===== src/rtl/mmio_timer_pkg.sv =====
// ---------------------------------------------------------------------------
// mmio_timer_pkg
// Shared definitions for the memory-mapped timer: register word offsets,
// CTRL/STATUS bit positions, the timer state enum and a byte-strobe helper.
// No ports; imported by the interface, the prescaler and the timer top.
// ---------------------------------------------------------------------------
package mmio_timer_pkg;

   // Word index of each register inside the timer window (byte offset >> 2)
   localparam logic [2:0] REG_CTRL     = 3'd0;
   localparam logic [2:0] REG_PRESCALE = 3'd1;
   localparam logic [2:0] REG_COUNT    = 3'd2;
   localparam logic [2:0] REG_COMPARE  = 3'd3;
   localparam logic [2:0] REG_STATUS   = 3'd4;

   // Size of the decoded window in bytes (five 32-bit registers)
   localparam logic [31:0] WINDOW_BYTES = 32'h0000_0014;

   // CTRL bit positions
   localparam int CTRL_EN      = 0;
   localparam int CTRL_ONESHOT = 1;
   localparam int CTRL_IE      = 2;

   // STATUS bit positions
   localparam int STATUS_MATCH = 0;

   // Timer run state
   typedef enum logic [1:0] {
      IDLE = 2'd0,
      RUN  = 2'd1,
      DONE = 2'd2
   } timerState_t;

   // Expand the 4 byte strobes into a 32-bit bit mask so strobed writes
   // become a simple (old & ~mask) | (new & mask) merge
   function automatic logic [31:0] byteMask(input logic [3:0] be);
      byteMask = {{8{be[3]}}, {8{be[2]}}, {8{be[1]}}, {8{be[0]}}};
   endfunction

endpackage


===== src/rtl/mmio_timer_if.sv =====
// ---------------------------------------------------------------------------
// mmio_timer_if
// Core data-memory bus as seen by the timer.
//   data_require          access request
//   data_write_enable     1 = write, 0 = read
//   data_byte_enable_map  per-byte write strobes
//   data_address          byte address
//   data_write            write data
//   data_read             read data (combinational from the slave)
// master modport: the core/decoder side; slave modport: the timer side.
// ---------------------------------------------------------------------------
interface mmio_timer_if;
   import mmio_timer_pkg::*;

   logic        data_require;
   logic        data_write_enable;
   logic [3:0]  data_byte_enable_map;
   logic [31:0] data_address;
   logic [31:0] data_write;
   logic [31:0] data_read;

   modport master (
      output data_require,
      output data_write_enable,
      output data_byte_enable_map,
      output data_address,
      output data_write,
      input  data_read
   );

   modport slave (
      input  data_require,
      input  data_write_enable,
      input  data_byte_enable_map,
      input  data_address,
      input  data_write,
      output data_read
   );

endinterface


===== src/rtl/mmio_timer_prescaler.sv =====
// ---------------------------------------------------------------------------
// timer_prescaler
// Free-running divider for the timer: counts cycles while enabled and emits
// a one-cycle tick when the count equals the programmed prescale value,
// then restarts from zero. A prescale of zero ticks every cycle.
// Ports:
//   clk         clock
//   reset       asynchronous active-high reset
//   enable_i    count this cycle
//   clear_i     force the counter back to zero (wins over enable)
//   prescale_i  terminal count
//   tick_o      combinational tick, valid in the cycle the count matches
// ---------------------------------------------------------------------------
module timer_prescaler
   import mmio_timer_pkg::*;
#(
   parameter int PRESC_W = 16
) (
   input  logic               clk,
   input  logic               reset,
   input  logic               enable_i,
   input  logic               clear_i,
   input  logic [PRESC_W-1:0] prescale_i,
   output logic               tick_o
);

   logic [PRESC_W-1:0] cnt_q;
   logic [PRESC_W-1:0] cnt_d;

   // Next count and tick: clear dominates, otherwise count up and wrap to
   // zero on the cycle that produces the tick
   always_comb begin
      cnt_d  = cnt_q;
      tick_o = 1'b0;
      if (clear_i) begin
         cnt_d = '0;
      end else if (enable_i) begin
         if (cnt_q == prescale_i) begin
            tick_o = 1'b1;
            cnt_d  = '0;
         end else begin
            cnt_d = cnt_q + 1'b1;
         end
      end
   end

   // Counter register
   always_ff @(posedge clk or posedge reset) begin
      if (reset) begin
         cnt_q <= '0;
      end else begin
         cnt_q <= cnt_d;
      end
   end

endmodule


===== src/rtl/mmio_timer.sv =====
// ---------------------------------------------------------------------------
// mmio_timer
// Memory-mapped 32-bit timer with prescaler, compare match, periodic or
// one-shot operation and a level interrupt.
// Registers (byte offset from BASE_ADDR):
//   0x00 CTRL     {IE[2], ONESHOT[1], EN[0]}
//   0x04 PRESCALE [PRESC_W-1:0]
//   0x08 COUNT    [31:0]
//   0x0C COMPARE  [31:0]
//   0x10 STATUS   {MATCH[0]}, write 1 to clear
// Ports:
//   clk    clock
//   reset  asynchronous active-high reset
//   bus    core data-memory bus (slave side)
//   irq    STATUS.MATCH & CTRL.IE
// ---------------------------------------------------------------------------
module mmio_timer
   import mmio_timer_pkg::*;
#(
   parameter logic [31:0] BASE_ADDR = 32'h0000_0100,
   parameter int          PRESC_W   = 16
) (
   input  logic         clk,
   input  logic         reset,
   mmio_timer_if.slave  bus,
   output logic         irq
);

   logic [31:0]        offset;
   logic               hit;
   logic               wrEn;
   logic               rdEn;
   logic [2:0]         wordIdx;
   logic [31:0]        wrMask;
   logic               ctrlWr;
   logic               tick;
   logic               matchEvent;
   logic               autoClear;
   logic               running;

   logic               ctrlIe_q, ctrlIe_d;
   logic               ctrlOneshot_q, ctrlOneshot_d;
   logic               ctrlEn_q, ctrlEn_d;
   logic [PRESC_W-1:0] prescale_q, prescale_d;
   logic [31:0]        count_q, count_d;
   logic [31:0]        compare_q, compare_d;
   logic               match_q, match_d;
   timerState_t        state_q, state_d;

   // Address decode: subtracting the base makes addresses below the window
   // wrap to huge values, so one unsigned compare covers both window bounds
   always_comb begin
      offset  = bus.data_address - BASE_ADDR;
      hit     = bus.data_require && (offset < WINDOW_BYTES);
      wrEn    = hit && bus.data_write_enable;
      rdEn    = hit && !bus.data_write_enable;
      wordIdx = offset[4:2];
      wrMask  = byteMask(bus.data_byte_enable_map);
      ctrlWr  = wrEn && (wordIdx == REG_CTRL) && bus.data_byte_enable_map[0];
   end

   timer_prescaler #(
      .PRESC_W    (PRESC_W)
   ) u_prescaler (
      .clk        (clk),
      .reset      (reset),
      .enable_i   (running),
      .clear_i    (!running),
      .prescale_i (prescale_q),
      .tick_o     (tick)
   );

   // A match can only happen on a tick, and ticks only come while running
   always_comb begin
      matchEvent = tick && (count_q == compare_q);
      autoClear  = matchEvent && ctrlOneshot_q;
   end

   // FSM next state. In RUN a software EN=0 write stops the timer, and a
   // software EN=1 write in the same cycle as a one-shot match keeps it
   // running instead of letting hardware park it in DONE
   always_comb begin
      state_d = state_q;
      running = (state_q == RUN);
      case (state_q)
         IDLE: begin
            if (ctrlWr && bus.data_write[CTRL_EN]) begin
               state_d = RUN;
            end
         end
         RUN: begin
            if (ctrlWr && !bus.data_write[CTRL_EN]) begin
               state_d = IDLE;
            end else if (autoClear && !ctrlWr) begin
               state_d = DONE;
            end
         end
         DONE: begin
            if (ctrlWr) begin
               state_d = bus.data_write[CTRL_EN] ? RUN : IDLE;
            end
         end
         default: begin
            state_d = IDLE;
         end
      endcase
   end

   // Register file next values. The tick update of COUNT is computed first
   // so a software write to COUNT in the same cycle overrides it; the W1C of
   // MATCH is applied before a new match so the new match wins
   always_comb begin
      ctrlIe_d      = ctrlIe_q;
      ctrlOneshot_d = ctrlOneshot_q;
      ctrlEn_d      = ctrlEn_q;
      prescale_d    = prescale_q;
      count_d       = count_q;
      compare_d     = compare_q;
      match_d       = match_q;

      if (ctrlWr) begin
         ctrlIe_d      = bus.data_write[CTRL_IE];
         ctrlOneshot_d = bus.data_write[CTRL_ONESHOT];
         ctrlEn_d      = bus.data_write[CTRL_EN];
      end else if (autoClear) begin
         ctrlEn_d = 1'b0;
      end

      if (wrEn && (wordIdx == REG_PRESCALE)) begin
         prescale_d = (prescale_q & ~wrMask[PRESC_W-1:0])
                    | (bus.data_write[PRESC_W-1:0] & wrMask[PRESC_W-1:0]);
      end

      if (tick) begin
         count_d = matchEvent ? 32'd0 : count_q + 32'd1;
      end
      if (wrEn && (wordIdx == REG_COUNT)) begin
         count_d = (count_d & ~wrMask) | (bus.data_write & wrMask);
      end

      if (wrEn && (wordIdx == REG_COMPARE)) begin
         compare_d = (compare_q & ~wrMask) | (bus.data_write & wrMask);
      end

      if (wrEn && (wordIdx == REG_STATUS) && bus.data_byte_enable_map[0]
          && bus.data_write[STATUS_MATCH]) begin
         match_d = 1'b0;
      end
      if (matchEvent) begin
         match_d = 1'b1;
      end
   end

   // State and register storage
   always_ff @(posedge clk or posedge reset) begin
      if (reset) begin
         state_q       <= IDLE;
         ctrlIe_q      <= 1'b0;
         ctrlOneshot_q <= 1'b0;
         ctrlEn_q      <= 1'b0;
         prescale_q    <= '0;
         count_q       <= '0;
         compare_q     <= '0;
         match_q       <= 1'b0;
      end else begin
         state_q       <= state_d;
         ctrlIe_q      <= ctrlIe_d;
         ctrlOneshot_q <= ctrlOneshot_d;
         ctrlEn_q      <= ctrlEn_d;
         prescale_q    <= prescale_d;
         count_q       <= count_d;
         compare_q     <= compare_d;
         match_q       <= match_d;
      end
   end

   // Read mux: only a read that hits the window drives data, everything
   // else (misses, writes, unused bits) reads as zero
   always_comb begin
      bus.data_read = 32'd0;
      if (rdEn) begin
         case (wordIdx)
            REG_CTRL:     bus.data_read = {29'd0, ctrlIe_q, ctrlOneshot_q, ctrlEn_q};
            REG_PRESCALE: bus.data_read = 32'(prescale_q);
            REG_COUNT:    bus.data_read = count_q;
            REG_COMPARE:  bus.data_read = compare_q;
            REG_STATUS:   bus.data_read = {31'd0, match_q};
            default:      bus.data_read = 32'd0;
         endcase
      end
   end

   // Level interrupt straight from registered state, so it drops as soon
   // as reset clears the registers
   assign irq = match_q && ctrlIe_q;

endmodule


===== src/flat_wrapper.sv =====
// flat-port wrapper written by rule: the top's interface ports become plain ports
module mmio_timer_flat import mmio_timer_pkg::*;
#(
   parameter logic [31:0] BASE_ADDR = 32'h0000_0100,
   parameter int          PRESC_W   = 16
)
  (clk, reset, irq, bus_data_require, bus_data_write_enable, bus_data_byte_enable_map, bus_data_address, bus_data_write, bus_data_read);
  mmio_timer_if bus_i ();
  input  logic clk;
  input  logic reset;
  output logic irq;
  input wire logic [$bits(bus_i.data_require)-1:0] bus_data_require;
  input wire logic [$bits(bus_i.data_write_enable)-1:0] bus_data_write_enable;
  input wire logic [$bits(bus_i.data_byte_enable_map)-1:0] bus_data_byte_enable_map;
  input wire logic [$bits(bus_i.data_address)-1:0] bus_data_address;
  input wire logic [$bits(bus_i.data_write)-1:0] bus_data_write;
  output wire logic [$bits(bus_i.data_read)-1:0] bus_data_read;
  assign bus_i.data_require = bus_data_require;
  assign bus_i.data_write_enable = bus_data_write_enable;
  assign bus_i.data_byte_enable_map = bus_data_byte_enable_map;
  assign bus_i.data_address = bus_data_address;
  assign bus_i.data_write = bus_data_write;
  assign bus_data_read = bus_i.data_read;
  mmio_timer #(.BASE_ADDR(BASE_ADDR), .PRESC_W(PRESC_W)) u_core (.clk(clk), .reset(reset), .bus(bus_i), .irq(irq));
endmodule

===== config.mk =====
export PLATFORM = asap7
export DESIGN_NAME = mmio_timer_flat
export DESIGN_NICKNAME = d
export VERILOG_FILES = /design/src/rtl/mmio_timer_pkg.sv /design/src/rtl/mmio_timer_if.sv /design/src/rtl/mmio_timer_prescaler.sv /design/src/rtl/mmio_timer.sv /design/src/flat_wrapper.sv
export SDC_FILE = /design/constraint.sdc
export NUM_CORES = 1
export LEC_CHECK = 0
export ABC_AREA = 1
export BUFFER_PORTS_ARGS = -buffer_cell BUFx4_ASAP7_75t_R
export CAP_MARGIN = 20
export CORE_UTILIZATION = 50
export CORNER = WC
export DETAILED_ROUTE_END_ITERATION = 6
export PLACE_DENSITY_LB_ADDON = 0.08
export SYNTH_ARGS = -nofsm -noshare
export SYNTH_HDL_FRONTEND = slang
export SYNTH_SLANG_ARGS = --single-unit

===== constraint.sdc =====
# times in ps, capacitances in fF
create_clock -name clk -period 589 [get_ports clk]
set_input_delay 0 -clock clk [delete_from_list [all_inputs] [get_ports clk]]
set_output_delay 0 -clock clk [all_outputs]
set_load 0.5 [all_outputs]

# Word level (Yosys, flattened, before mapping)
# Index checks and enable logic that the tools add are counted.
[totals] romBits=0 n_memories=0 ram_bits=0 wordCells=78 reg_bits=102 output_inout_bits=33 latchBits=0 inputBits=72
[classes] n_mux=19 n_eq_ne=11 order_cmp=1 div=0 shifts=0 mul=0 add_sub_neg=3 bitwise_logic=10 reduce_logical=25
[op_table] cell="$pmux 32 s5" n=1
[op_table] cell="$mux 32" n=4
[op_table] cell="$and 32x32->32" n=3
[op_table] cell="$or 32x32->32" n=2
[op_table] cell="$add 32x1->32 const B" n=1
[op_table] cell="$and 16x16->16" n=2
[op_table] cell="$eq 32x32->1" n=1
[op_table] cell="$lt 32x5->1 const B" n=1
[op_table] cell="$mux 16" n=2
[op_table] cell="$not 32->32" n=1
[op_table] cell="$sub 32x9->32 const B" n=1
[op_table] cell="$logic_and 1x1->1" n=17
[op_table] cell="$add 16x1->16 const B" n=1
[op_table] cell="$eq 16x16->1" n=1
[op_table] cell="$not 16->16" n=1
[op_table] cell="$or 16x16->16" n=1
[op_table] cell="$mux 2" n=4
[op_table] cell="$mux 1" n=7
[op_table] cell="$eq 3x2->1 const B" n=2
[op_table] cell="$pmux 2 s3" n=1
[op_table] cell="$ne 2x1->1 const B" n=2
[op_table] cell="$reduce_bool 2->1" n=2
[op_table] cell="$eq 3x1->1 const B" n=1
[op_table] cell="$eq 3x3->1 const B" n=1
[op_table] cell="7 further kinds" n=9

# Logic depth before layout (Yosys ltp)
# Gate-level depths: netlist of run 1.
[depth] ltp_word=11 ltp_mapped=17 ltp_nobuf=15

# Hierarchy
# Synthesis of run 1 repeated with hierarchy kept, for this count alone.
[hier_totals] hier_cells=1123 hier_area_um2=140.595
[by_module_without_submodules] mod="mmio_timer" cells_per_inst=983 seq_area_each_um2=32.601 instances=1 area_each_um2=121.101
[by_module_without_submodules] mod="timer_prescaler" cells_per_inst=140 seq_area_each_um2=6.065 instances=1 area_each_um2=19.493

# Worst setup path after synthesis of run 1
# Ideal clock, no wire load.
[synth_path] path_kind="flip-flop to flip-flop" startpoint="reg u_core.u_prescaler.cnt_q[8]" endpoint="reg u_core.count_q[24]" required_ps=548.3 path_stages_with_launch=11 period_less_slack_ps=590.6 n_path_buf=0 arrival_ps=550.0 setup_time_ps=40.7 setup_slack_ps=-1.6 path_cell_list="DFFASRHQNx1 -> XOR2x2 -> NOR2x1 -> AND4x1 -> NAND2x1 -> NOR2x1 -> INVx1 -> NOR2x1 -> NAND2x1 -> OAI21x1 -> OAI21x1"
[synth_via] elab_chain_len=9
[synth_lines] element="from (decl)" line="mmio_timer_prescaler.sv:27" text="logic [PRESC_W-1:0] cnt_q;"
[synth_lines] element="from (signal assigned)" line="mmio_timer_prescaler.sv:52" text="cnt_q <= cnt_d;"
[synth_lines] element="$eq 16x16->1 (*)" line="mmio_timer_prescaler.sv:38" text="if (cnt_q == prescale_i) begin"
[synth_lines] element="$mux 1 (*)" line="mmio_timer_prescaler.sv:38"
[synth_lines] element="$mux 1 (*)" line="mmio_timer_prescaler.sv:35" text="if (clear_i) begin"
[synth_lines] element="$logic_and 1x1->1" line="mmio_timer.sv:75" text="matchEvent = tick && (count_q == compare_q);"
[synth_lines] element="$mux 32" line="mmio_timer.sv:135" text="count_d = matchEvent ? 32'd0 : count_q + 32'd1;"
[synth_lines] element="$mux 32 (*)" line="mmio_timer.sv:134" text="if (tick) begin"
[synth_lines] element="$and 32x32->32" line="mmio_timer.sv:138" text="count_d = (count_d & ~wrMask) | (bus.data_write & wrMask);"
[synth_lines] element="$or 32x32->32" line="mmio_timer.sv:138"
[synth_lines] element="$mux 32 (*)" line="mmio_timer.sv:137" text="if (wrEn && (wordIdx == REG_COUNT)) begin"
[synth_lines] element="net u_core.count_d[24]" line="mmio_timer.sv:45" text="logic [31:0] count_q, count_d;"
[synth_lines] element="to (signal assigned)" line="mmio_timer.sv:171" text="count_q <= count_d;"
[synth_lines] element="to (decl)" line="mmio_timer.sv:45"
# The timed path passes the listed nets; every way through them passes the cells marked *.
# A chain may end at the register's enable or synchronous reset.

# Final worst setup path of run 1
[layout_path] startpoint="reg u_core.u_prescaler.cnt_q[0]" endpoint="reg u_core.u_prescaler.cnt_q[15]"
[layout_via] elab_chain_len=3 word_cells_on_any_way=4 classes_between="add/sub: 1; eq/ne: 1; mux: 2"
[layout_lines] element="$add 16x1->16 or $eq 16x16->1 (tied branches)" line="mmio_timer_prescaler.sv:42, mmio_timer_prescaler.sv:38"
[layout_lines] element="$mux 16 (*)" line="mmio_timer_prescaler.sv:38"
[layout_lines] element="$mux 16 (*)" line="mmio_timer_prescaler.sv:35"
[layout_lines] element="net u_core.u_prescaler.cnt_d[15]" line="mmio_timer_prescaler.sv:28" text="logic [PRESC_W-1:0] cnt_d;"
# Marks and branches as above.

==> results_dict.tcl, run 1 <==
set metrics [dict create \
    grt_pass1_wl_um 4430 \
    arrival_ps 646 \
    synth-main-ff-cell "DFFASRHQNx1" \
    synth_sequential_area_ratio 0.300 \
    fin_crit_ps 572 \
    power.leakage_nw 1960 \
    syn_area_um2 129 \
    syn2layout_area_growth_pct 22.4 \
    hp-start "bus_data_write[9]" \
    gp_congestion 0.563 \
    place_ws_ps -14.6 \
    reg2reg_slack_ps 17 \
    drc_errors 0 \
    slew_violations 0 \
    layout.nets 1461 \
    grt_pass1_vias 9208 \
    hold_viol 0 \
    finalCritPeriodShare 0.972 \
    worstMarginPinSlew_ps 191 \
    io_pins 105 \
    finalSetupViolCount 0 \
    wl_m2_um 1120 \
    synth-xor-area-share 0.0845 \
    wl_m4_um 220 \
    critPathRequiredTime_ps 663 \
    path_delay_family "simple AND/OR/NAND/NOR gates" \
    outcome "completed" \
    final_layout_size_suffix_gt1_frac 0.322 \
    rows 59 \
    yosys.area_share.simple 0.324 \
    synth-compound-area-share 0.201 \
    synth-seq-cells 102 \
    synthArstFlopShare 1.00 \
    grt_overflow 0 \
    grt_max_degree 54 \
    synth.avg_cell_area_um2 0.123 \
    ff_latch_area_um2 38.7 \
    cp_slowest_cell "DFFASRHQNx1" \
    path_buf_inv 0 \
    coreArea_um2 255 \
    hold_class "in2reg" \
    slew_headroom 0.403 \
    reg2reg_from "u_core.u_prescaler.cnt_q[0]$_DFF_PP0_" \
    ant_nets 0 \
    cp-end-kind "flop" \
    numCtsBuffers 9 \
    worstPathCellList "NOR2x1 -> AND2x2 -> NAND2x1 -> NOR2x1 -> AND3x1 -> NAND2x1 -> NOR3x1 -> NAND2x1 -> NOR2x1 -> NAND3x1 -> NOR2x1 -> AND2x2 -> NOR2x1" \
    h-tree-depth 3 \
    hold_depth 5 \
    initial_utilization 0.505 \
    cp_max_fo 4 \
    grt_use_total 0.105 \
    maxCapViolCount 0 \
    p_total_uw 248 \
    die-area_um2 326 \
    routed_wl_um 2770 \
    start_kind "flop" \
    port_buffers 102 \
    drtPass1Iterations 3 \
    fin_worst_skew_ps 8.90 \
    critical_path.max_stage_delay_ps 116 \
    die_h_um 18.1 \
    place_area_um2 147 \
    insertion_delay_ps 100 \
    diodes 0 \
    clkTransAtPathRegs_ps 45 \
    multi_input_area_um2 78.8 \
    synth_comb_area_leader "simple AND/OR/NAND/NOR gates" \
    setup_slack_ps 16.8 \
    vias 9860 \
    cts_sinks 102 \
    ff2ff_path_depth 13 \
    clk_root_buffer_cell "BUFx4" \
    yosys_warnings 1 \
    clockBufferDepth 2 \
    fill_cells 1580 \
    place_hpwl_um 2160 \
    viasPerCell 6.52 \
    synth_fa_ha_area_frac 0 \
    wl_per_cell_um 1.83 \
    power-per-cell-area_nw_per_um2 1570 \
    hold_end "u_core.compare_q[9]$_DFFE_PP0P_" \
    cp_common_cell "NOR2x1" \
    rr_endpoint "u_core.u_prescaler.cnt_q[15]$_DFF_PP0_" \
    path_class "reg2reg" \
    first_iter_violations 108 \
    irDropWorstVdd_uv 1520 \
    syn_inst 1048 \
    yosys.cell_types.count 36 \
    cts_tree "built" \
    dr_wl_m3_um 1380 \
    design_area_um2 158 \
    die_w_um 18.1 \
    fmax_ghz 1.75 \
]
-- Yosys cell counts (3+ instances only) --
master / count / share of area
AO32x1: 4 / 0.0036
BUFx6f: 3 / 0.0034
NAND3x1: 26 / 0.032
AOI21x1: 82 / 0.074
OA21x2: 15 / 0.012
AO22x1: 34 / 0.035
INVx2: 3 / 0.0014
NAND2x2: 11 / 0.012
OAI21x1: 61 / 0.055
OR2x2: 5 / 0.0034
DFFASRHQNx1: 102 / 0.30
AND2x2: 54 / 0.037
INVx1: 202 / 0.068
XOR2x2: 49 / 0.061
NOR2x1: 114 / 0.077
AND4x1: 19 / 0.015
NAND2x1: 90 / 0.061
AND3x1: 37 / 0.025
NOR2x2: 15 / 0.017
OR4x1: 4 / 0.0032
AO21x1: 28 / 0.019
OR3x1: 28 / 0.019
NOR3x1: 12 / 0.015
XNOR2x2: 19 / 0.024
BUFx2: 18 / 0.010
BUFx12f: 3 / 0.0061
-- metal layers --
layer,up-vias,part of all wire,GRT usage
M1,3925,-,-
M2,5440,0.40,0.254
M3,432,0.50,0.216
M4,63,0.079,0.0252
M5,0,0.019,0.0157
M6,0,0,0
M7,-,0,0
-- flip-flops by register name, summed over array words and instances (netlist names) --
| name | cells |
|---|---|
| u_core.ctrlIe_q | 1 |
| u_core.count_q | 32 |
| u_core.state_q | 2 |
| u_core.match_q | 1 |
| u_core.compare_q | 32 |
| u_core.prescale_q | 16 |
| u_core.ctrlOneshot_q | 1 |
| u_core.ctrlEn_q | 1 |
| u_core.u_prescaler.cnt_q | 16 |
-- power breakdown --
part	total, mW	switching [mW]	leakage (nW)	internal (mW)
combinational	0.0529	0.0295	1710	0.0216
sequential	0.0986	0.00000000118	216	0.0984
clock	0.0962	0.0552	32.5	0.0410
total	0.248	0.0848	1960	0.161
-- per-stage QoR --
step / hold WS (ps) / util / setup TNS, ps / std cells
6_report: 4.42 / 0.619 / 0 / 1512
5_1_grt: 2.09 / 0.619 / -0.713 / 1512
4_1_cts: 1.07 / 0.615 / 0 / 1503
3_5_place_dp: 50.4 / 0.577 / -173 / 1378
3_3_place_gp: 49.5 / 0.577 / -67.7 / 1378
2_1_floorplan: 4.52 / - / 0 / 1149
-- worst min-delay path, cell delays in order --
cell and delay (ps):
BUFx2 23, BUFx4 37, BUFx2 28, INVx1 25
AOI21x1 20
-- cell type report --
class | instances | share of cell area
repair buffers | 254 | 0.138
flip-flops and latches | 102 | 0.245
tie cells | 102 | 0.0282
well taps | 118 | 0.0218
inverters | 205 | 0.0574
clock inverters | 3 | 0.00185
clock buffers | 13 | 0.00996
multi-input cells | 715 | 0.498
-- repair_timing --
action / in CTS / in global routing
hold buffers: 108 / 2
setup endpoints to repair: 7 / 17
resized for setup: 0 / 2
cloned: 0 / 0
pin swaps: 0 / 2
setup buffers: 1 / 7
endpoints found under the hold margin: 138 / 2
-- worst max-delay path by stage --
stage,slack [ps],startpoint,endpoint,cells past startpoint
after floorplan,12,u_core.count_q[0]$_DFF_PP0_,u_core.count_q[30]$_DFF_PP0_,12
after global placement,-5,bus_data_address[16],u_core.compare_q[28]$_DFFE_PP0P_,15
after detailed placement,-15,bus_data_address[12],u_core.compare_q[30]$_DFFE_PP0P_,16
after CTS,6,u_core.count_q[2]$_DFF_PP0_,u_core.count_q[26]$_DFF_PP0_,12
after global routing,-0.7,u_core.u_prescaler.cnt_q[1]$_DFF_PP0_,u_core.u_prescaler.cnt_q[15]$_DFF_PP0_,13
final,17,u_core.u_prescaler.cnt_q[0]$_DFF_PP0_,u_core.u_prescaler.cnt_q[15]$_DFF_PP0_,13
-- placed cells by master (no fill, tap or decap), types with 13 or more instances in the layout --
cell / instances
AND2x2: 54
AND3x1: 37
AND4x1: 19
AO21x1: 28
AO22x1: 34
AOI21x1: 82
BUFx2: 147
BUFx4: 111
DFFASRHQNx1: 102
INVx1: 200
NAND2x1: 88
NAND2x2: 13
NAND3x1: 26
NOR2x1: 114
NOR2x2: 15
OA21x2: 15
OAI21x1: 61
OR3x1: 28
TIEHIx1: 102
XNOR2x2: 19
XOR2x2: 49
-- cell families (layout without fill, tap and decap cells) --
family,count (synthesis),in the layout
and+or+nand+nor,421,421
buffers and inverters,230,475
AOI/OAI and AO/OA,226,226
DFF,102,102
xor gates and xnor gates,68,68
other,1,102
Power figures use the tool's default switching activity.
==> run 2: changes to the inputs <==
- HOLD_SLACK_MARGIN: default -> 2.0
- SYNTH_HIERARCHICAL: default -> 1
- SYNTH_MINIMUM_KEEP_SIZE: default -> 0
==> run 2 against run 1 <==
Effect of this change:
- the run now ends with negative setup slack unresolved
- worst hold slack better by 2.4 ps
- critical path depth is 2 higher
- via count is 20% higher
- synthesized area is 8.9% higher
- sequential power is 20% higher
- clock-buffer cell count is 3 lower
- synthesized cell count is 7.2% higher
- maximum frequency is 13% lower
- critical endpoint is now u_core/count_q[22]$_DFF_PP0_
- largest power group unchanged
==> results_dict.tcl, run 2 <==
set metrics [dict create \
    cp_slowest_cell "DFFASRHQNx1" \
    layout.nets 1639 \
    wl_per_cell_um 2.15 \
    rr_endpoint "u_core/count_q[22]$_DFF_PP0_" \
    initial_utilization 0.510 \
    numCtsBuffers 9 \
    cp_common_cell "NOR2x1" \
    ff2ff_path_depth 15 \
    pwr-share-comb 0.203 \
    setup_slack_ps -68.7 \
    hold_end "u_core/compare_q[0]$_DFFE_PP0P_" \
    yosysMostFrequentCell "INVx1" \
    die-area_um2 352 \
    arrival_ps 728 \
    clk_root_buffer_cell "BUFx4" \
    synth.avg_cell_area_um2 0.125 \
    grt_overflow 0 \
    drc_errors 0 \
    mostFrequentLayoutCell "BUFx2" \
    fmax_ghz 1.52 \
    synth-main-ff-cell "DFFASRHQNx1" \
    worstPathCellList "INVx1 -> XNOR2x2 -> NOR2x1 -> NAND2x1 -> NOR2x1 -> AND4x2 -> AND3x1 -> AND3x2 -> AND3x1 -> NAND2x1 -> NOR2x1 -> BUFx6f -> AOI21x1 -> OR3x1 -> OAI21x1" \
    fin_crit_ps 658 \
    reg_top3 "u_core/compare_q (32), u_core/count_q (32)" \
    clkPwrFrac 0.363 \
    finalSetupViolCount 34 \
    rsz0062_at_grt "yes" \
    p_seq_frac 0.434 \
    place_hpwl_um 2840 \
    cts_tree "built" \
    rows 61 \
    start_kind "flop" \
    hold_viol 0 \
    reg2reg_from "u_core/prescale_q[11]$_DFFE_PP0P_" \
    h-tree-depth 3 \
    synth_area_leaders "DFFASRHQNx1, NAND3x1, NAND2x1, OAI21x1, NOR2x1" \
    power.leakage_nw 2290 \
    maxCapViolCount 0 \
    cp_max_fo 4 \
    cp-end-kind "flop" \
    syn2layout_area_growth_pct 27.8 \
    syn_area_um2 141 \
    grt_max_degree 42 \
    grt_use_total 0.129 \
    critical_path.max_stage_delay_ps 109 \
    synth_top_area_share 0.275 \
    slew_violations 0 \
    finalCritPeriodShare 1.12 \
    diodes 0 \
    io_pins 105 \
    reg2reg_slack_ps -69 \
    insertion_delay_ps 104 \
    outcome "finished with violations" \
    worstMarginPinSlew_ps 210 \
    coreArea_um2 276 \
    first_iter_violations 207 \
    swShare 0.348 \
    irDropWorstVdd_uv 847 \
    place_ws_ps -75.5 \
    grt_pass1_vias 10900 \
    final_layout_size_suffix_gt1_frac 0.362 \
    vias 11800 \
    synth_common_cells "INVx1, NAND2x1, NOR2x1" \
    synth_area_leader_cell "DFFASRHQNx1" \
    slew_headroom 0.342 \
    port_buffers 102 \
    fin_worst_skew_ps 10.0 \
    power-per-cell-area_nw_per_um2 1520 \
    p_total_uw 272 \
    clkTransAtPathRegs_ps 53 \
    die_h_um 18.8 \
    synth-seq-cells 102 \
    path_class "reg2reg" \
    critPathRequiredTime_ps 659 \
    viasPerCell 6.96 \
    gp_congestion 0.648 \
    hold_class "in2reg" \
    final_cell_mix "BUFx2, INVx1, NAND2x1" \
    clockBufferDepth 2 \
    p_int_uw 175 \
    hp-start "bus_data_address[2]" \
    die_w_um 18.8 \
    yosys.cell_types.count 40 \
    synth_sequential_area_ratio 0.275 \
    hold_depth 5 \
    ant_nets 0 \
    drtPass1Iterations 4 \
    routed_wl_um 3650 \
    yosys_warnings 34 \
    synthArstFlopShare 1.00 \
    violations "negative setup slack" \
    grt_pass1_wl_um 5670 \
    power.switching_uw 94.9 \
    cts_sinks 102 \
    syn_inst 1123 \
]
run 2: worst max path at each step:
stage / startpoint / endpoint / slack, ps / cells after the start
4_1_cts: u_core/prescale_q[10]$_DFFE_PP0P_ / u_core/count_q[22]$_DFF_PP0_ / -68 / 15
5_1_grt: u_core/prescale_q[11]$_DFFE_PP0P_ / u_core/count_q[22]$_DFF_PP0_ / -85 / 15
3_3_place_gp: u_core/prescale_q[10]$_DFFE_PP0P_ / u_core/count_q[1]$_DFF_PP0_ / -67 / 16
2_1_floorplan: u_core/prescale_q[10]$_DFFE_PP0P_ / u_core/count_q[1]$_DFF_PP0_ / -58 / 16
3_5_place_dp: u_core/prescale_q[10]$_DFFE_PP0P_ / u_core/count_q[1]$_DFF_PP0_ / -75 / 16
6_report: u_core/prescale_q[11]$_DFFE_PP0P_ / u_core/count_q[22]$_DFF_PP0_ / -69 / 15
run 2: final cells by class:
class	instances	area, um^2
sequential	102	38.7
tap	122	3.56
inverter	169	7.54
fill	1553	96.0
clock inverter	6	1.09
multi-input combinational	806	91.8
timing repair buffer	377	31.4
tie	102	4.46
clock buffer	10	1.12
run 2: power groups by stage:
stage | combinational (mW) | sequential, mW | clock (mW)
4_1_cts | 0.0547 | 0.118 | 0.0996
2_1_floorplan | 0.0263 | 0.123 | 0
5_1_grt | 0.0579 | 0.118 | 0.104
3_5_place_dp | 0.0444 | 0.123 | 0
3_3_place_gp | 0.0443 | 0.123 | 0
6_report | 0.0552 | 0.118 | 0.0989
run 2: cell families after synthesis:
logic type,share of synthesized area
compound gates,0.173
xor+xnor,0.0609
buf+inv,0.0799
flops,0.275
other cells,0.000622
simple gates,0.411
run 2: critical path: cells and delay by family, from the launching register on:
kind	cells	cell delay, ps
buffers and inverters	2	63
XOR/XNOR	1	58
AND/OR/NAND/NOR	10	359
AO/OA/AOI/OAI	2	32
flip-flops	1	109
run 2: stage by stage:
step,area [um^2],utilization,setup TNS (ps),hold WS (ps),std cells
floorplan,146,-,-685,3.99,1223
global placement,164,0.597,-1449,49.3,1511
detailed placement,164,0.597,-1604,49.9,1511
CTS,179,0.648,-1511,2.17,1681
global route,180,0.652,-2232,1.64,1694
finish,180,0.652,-1699,6.85,1694
run 2: repair_timing:
item / in CTS / in global routing
pin swaps: 18 / 12
hold buffers: 142 / 2
hold endpoints to repair: 147 / 2
endpoints found under the setup margin: 34 / 38
setup buffers: 12 / 13
run 2: routing by layer:
layer  vias to the layer above  global-route usage  wire (um)
M1                        4485                   -          -
M4                          89              0.0323        400
M3                         776               0.267       1830
M2                        6433               0.303       1340
M7                           -            0.000163          0
M5                           0              0.0256         79
M6                           0            0.000179          0
==> run 3: changes to the inputs <==
==> constraint.sdc (replaced) <==
# times in ps, capacitances in fF
create_clock -name clk -period 589 [get_ports clk]
set_input_delay 58.9 -clock clk [delete_from_list [all_inputs] [get_ports clk]]
set_output_delay 58.9 -clock clk [all_outputs]
set_load 0.5 [all_outputs]
==> run 3 against run 2 <==
Effect of this change:
- the flow still finishes with violations (negative setup slack)
- clock-buffer cell count increased by 1
- cell count fell by 4.5%
- maximum frequency down 0.27%
- sequential cell count unchanged
- first-iteration DRC count increased by 14%
- clock power down 11%
- critical path type unchanged
- critical endpoint is now u_core/count_q[13]$_DFF_PP0_
==> results_dict.tcl, run 3 (synthesis results as in run 2) <==
set metrics [dict create \
    multi_input_area_um2 91.7 \
    cts_tree "built" \
    cp-end-kind "flop" \
    path_class "reg2reg" \
    vias 11400 \
    fin_worst_skew_ps 9.89 \
    final_layout_size_suffix_gt1_frac 0.329 \
    diodes 0 \
    viasPerCell 7.04 \
    reg_top3 "u_core/compare_q (32), u_core/count_q (32)" \
    worstMarginPinSlew_ps 225 \
    io_pins 105 \
    ff_latch_area_um2 38.7 \
    clockBufferDepth 2 \
    die_h_um 18.8 \
    rsz0062_at_grt "yes" \
    coreArea_um2 276 \
    top_usage_layer "M2" \
    power-per-cell-area_nw_per_um2 1470 \
    initial_utilization 0.510 \
    h-tree-depth 3 \
    wl_per_cell_um 2.19 \
    clkTransAtPathRegs_ps 49 \
    violations "negative setup slack" \
    insertion_delay_ps 104 \
    clk_root_buffer_cell "BUFx4" \
    grtUsagem3 0.257 \
    start_kind "flop" \
    grt_use_m4 0.0301 \
    layout.nets 1563 \
    grt_pass1_wl_um 5460 \
    gp_congestion 0.648 \
    irDropWorstVdd_uv 1030 \
    cts_sinks 102 \
    critPathRequiredTime_ps 685 \
    arrival_ps 755 \
    maxCapViolCount 0 \
    numCtsBuffers 9 \
    finalSetupViolCount 34 \
    grt_max_degree 46 \
    grt_use_total 0.125 \
    grt_use_m2 0.300 \
    port_buffers 102 \
    outcome "finished with violations" \
    place_hpwl_um 2870 \
    slew_headroom 0.298 \
    rows 61 \
    power.leakage_nw 2280 \
    mostFrequentLayoutCell "INVx1" \
    fmax_ghz 1.52 \
    die_w_um 18.8 \
    fin_crit_ps 659 \
    place_area_um2 169 \
    setup_slack_ps -70.5 \
    finalCritPeriodShare 1.12 \
    final_cell_mix "INVx1, BUFx2, NAND2x1" \
    ant_nets 0 \
    place_ws_ps -83.5 \
    drc_errors 0 \
    syn2layout_area_growth_pct 24.2 \
    slew_violations 0 \
    drtPass1Iterations 4 \
    ff2ff_path_depth 16 \
    cp_max_fo 5 \
    first_iter_violations 236 \
    design_area_um2 175 \
    hold_viol 0 \
    fill_cells 1600 \
    die-area_um2 352 \
    grt_pass1_vias 10400 \
    grt_overflow 0 \
    hold_class "in2async" \
    routed_wl_um 3540 \
]
## run 3: path summary, 6_finish.rpt
path	endpoint	slack [ps]	startpoint
hold / removal	u_core/prescale_q[1]$_DFFE_PP0P_	16	reset
max in group asynchronous	u_core/compare_q[26]$_DFFE_PP0P_	414	reset
setup / recovery	u_core/count_q[13]$_DFF_PP0_	-70	u_core/prescale_q[14]$_DFFE_PP0P_
hold reg to reg	u_core/compare_q[1]$_DFFE_PP0P_	91	u_core/compare_q[1]$_DFFE_PP0P_
min in group clk	u_core/count_q[14]$_DFF_PP0_	18	bus_data_write[14]
setup reg to reg	u_core/count_q[13]$_DFF_PP0_	-70	u_core/prescale_q[14]$_DFFE_PP0P_
## run 3: final cells by class
| cell class | count | share of cell area |
|---|---|---|
| Multi-Input combinational cell | 806 | 0.525 |
| Clock buffer | 11 | 0.00685 |
| Inverter | 169 | 0.0431 |
| Clock inverter | 4 | 0.00217 |
| Tie cell | 102 | 0.0256 |
| Sequential cell | 102 | 0.221 |
| Timing Repair Buffer | 301 | 0.155 |
| Tap cell | 122 | 0.0204 |
## run 3: where the power goes
group          switching [mW]  leakage [nW]  internal, mW
registers       0.00000000170           268         0.118
logic                  0.0287          1980        0.0196
clock network          0.0568          26.4        0.0317
total                  0.0855          2280         0.169
## run 3: what timing repair did
item	4_1_cts	5_1_grt
setup endpoints to repair	65	65
hold buffers	33	0
resized for setup	17	6
setup buffers	15	4
pin swaps	18	20
hold endpoints to repair	97	0
gates cloned	0	0
## run 3: metrics by stage
stage          setup TNS (ps)   util  total power [mW]  hold WS (ps)  instances
2_1_floorplan            -685      -             0.150          62.9       1223
3_3_place_gp            -1565  0.611             0.169          91.5       1551
3_5_place_dp            -1931  0.611             0.170          92.7       1551
4_1_cts                 -1248  0.632             0.258          13.1       1614
5_1_grt                 -2240  0.633             0.265          10.7       1617
6_report                -1560  0.633             0.257          16.1       1617
## run 3: critical path: stages (launching register included)
cell	delay (ps)
DFFASRHQNx1	103
INVx1	27
XNOR2x2	58
NOR2x1	21
NAND2x1	19
NOR2x1	22
AND4x2	66
BUFx4f	39
NAND2x1	19
OR4x1	64
NOR2x1	17
AND4x1	56
NAND2x1	24
BUFx2	42
AND3x1	32
OAI21x1	15
OAI21x1	22
## run 3: metal layers
| metal | vias up | wire length, um | share of wire |
|---|---|---|---|
| M1 | 4334 | - | - |
| M2 | 6233 | 1350 | 0.38 |
| M3 | 737 | 1740 | 0.49 |
| M4 | 70 | 363 | 0.10 |
| M5 | 2 | 77 | 0.022 |
| M6 | 0 | 0 | 0 |
| M7 | - | 0 | 0 |
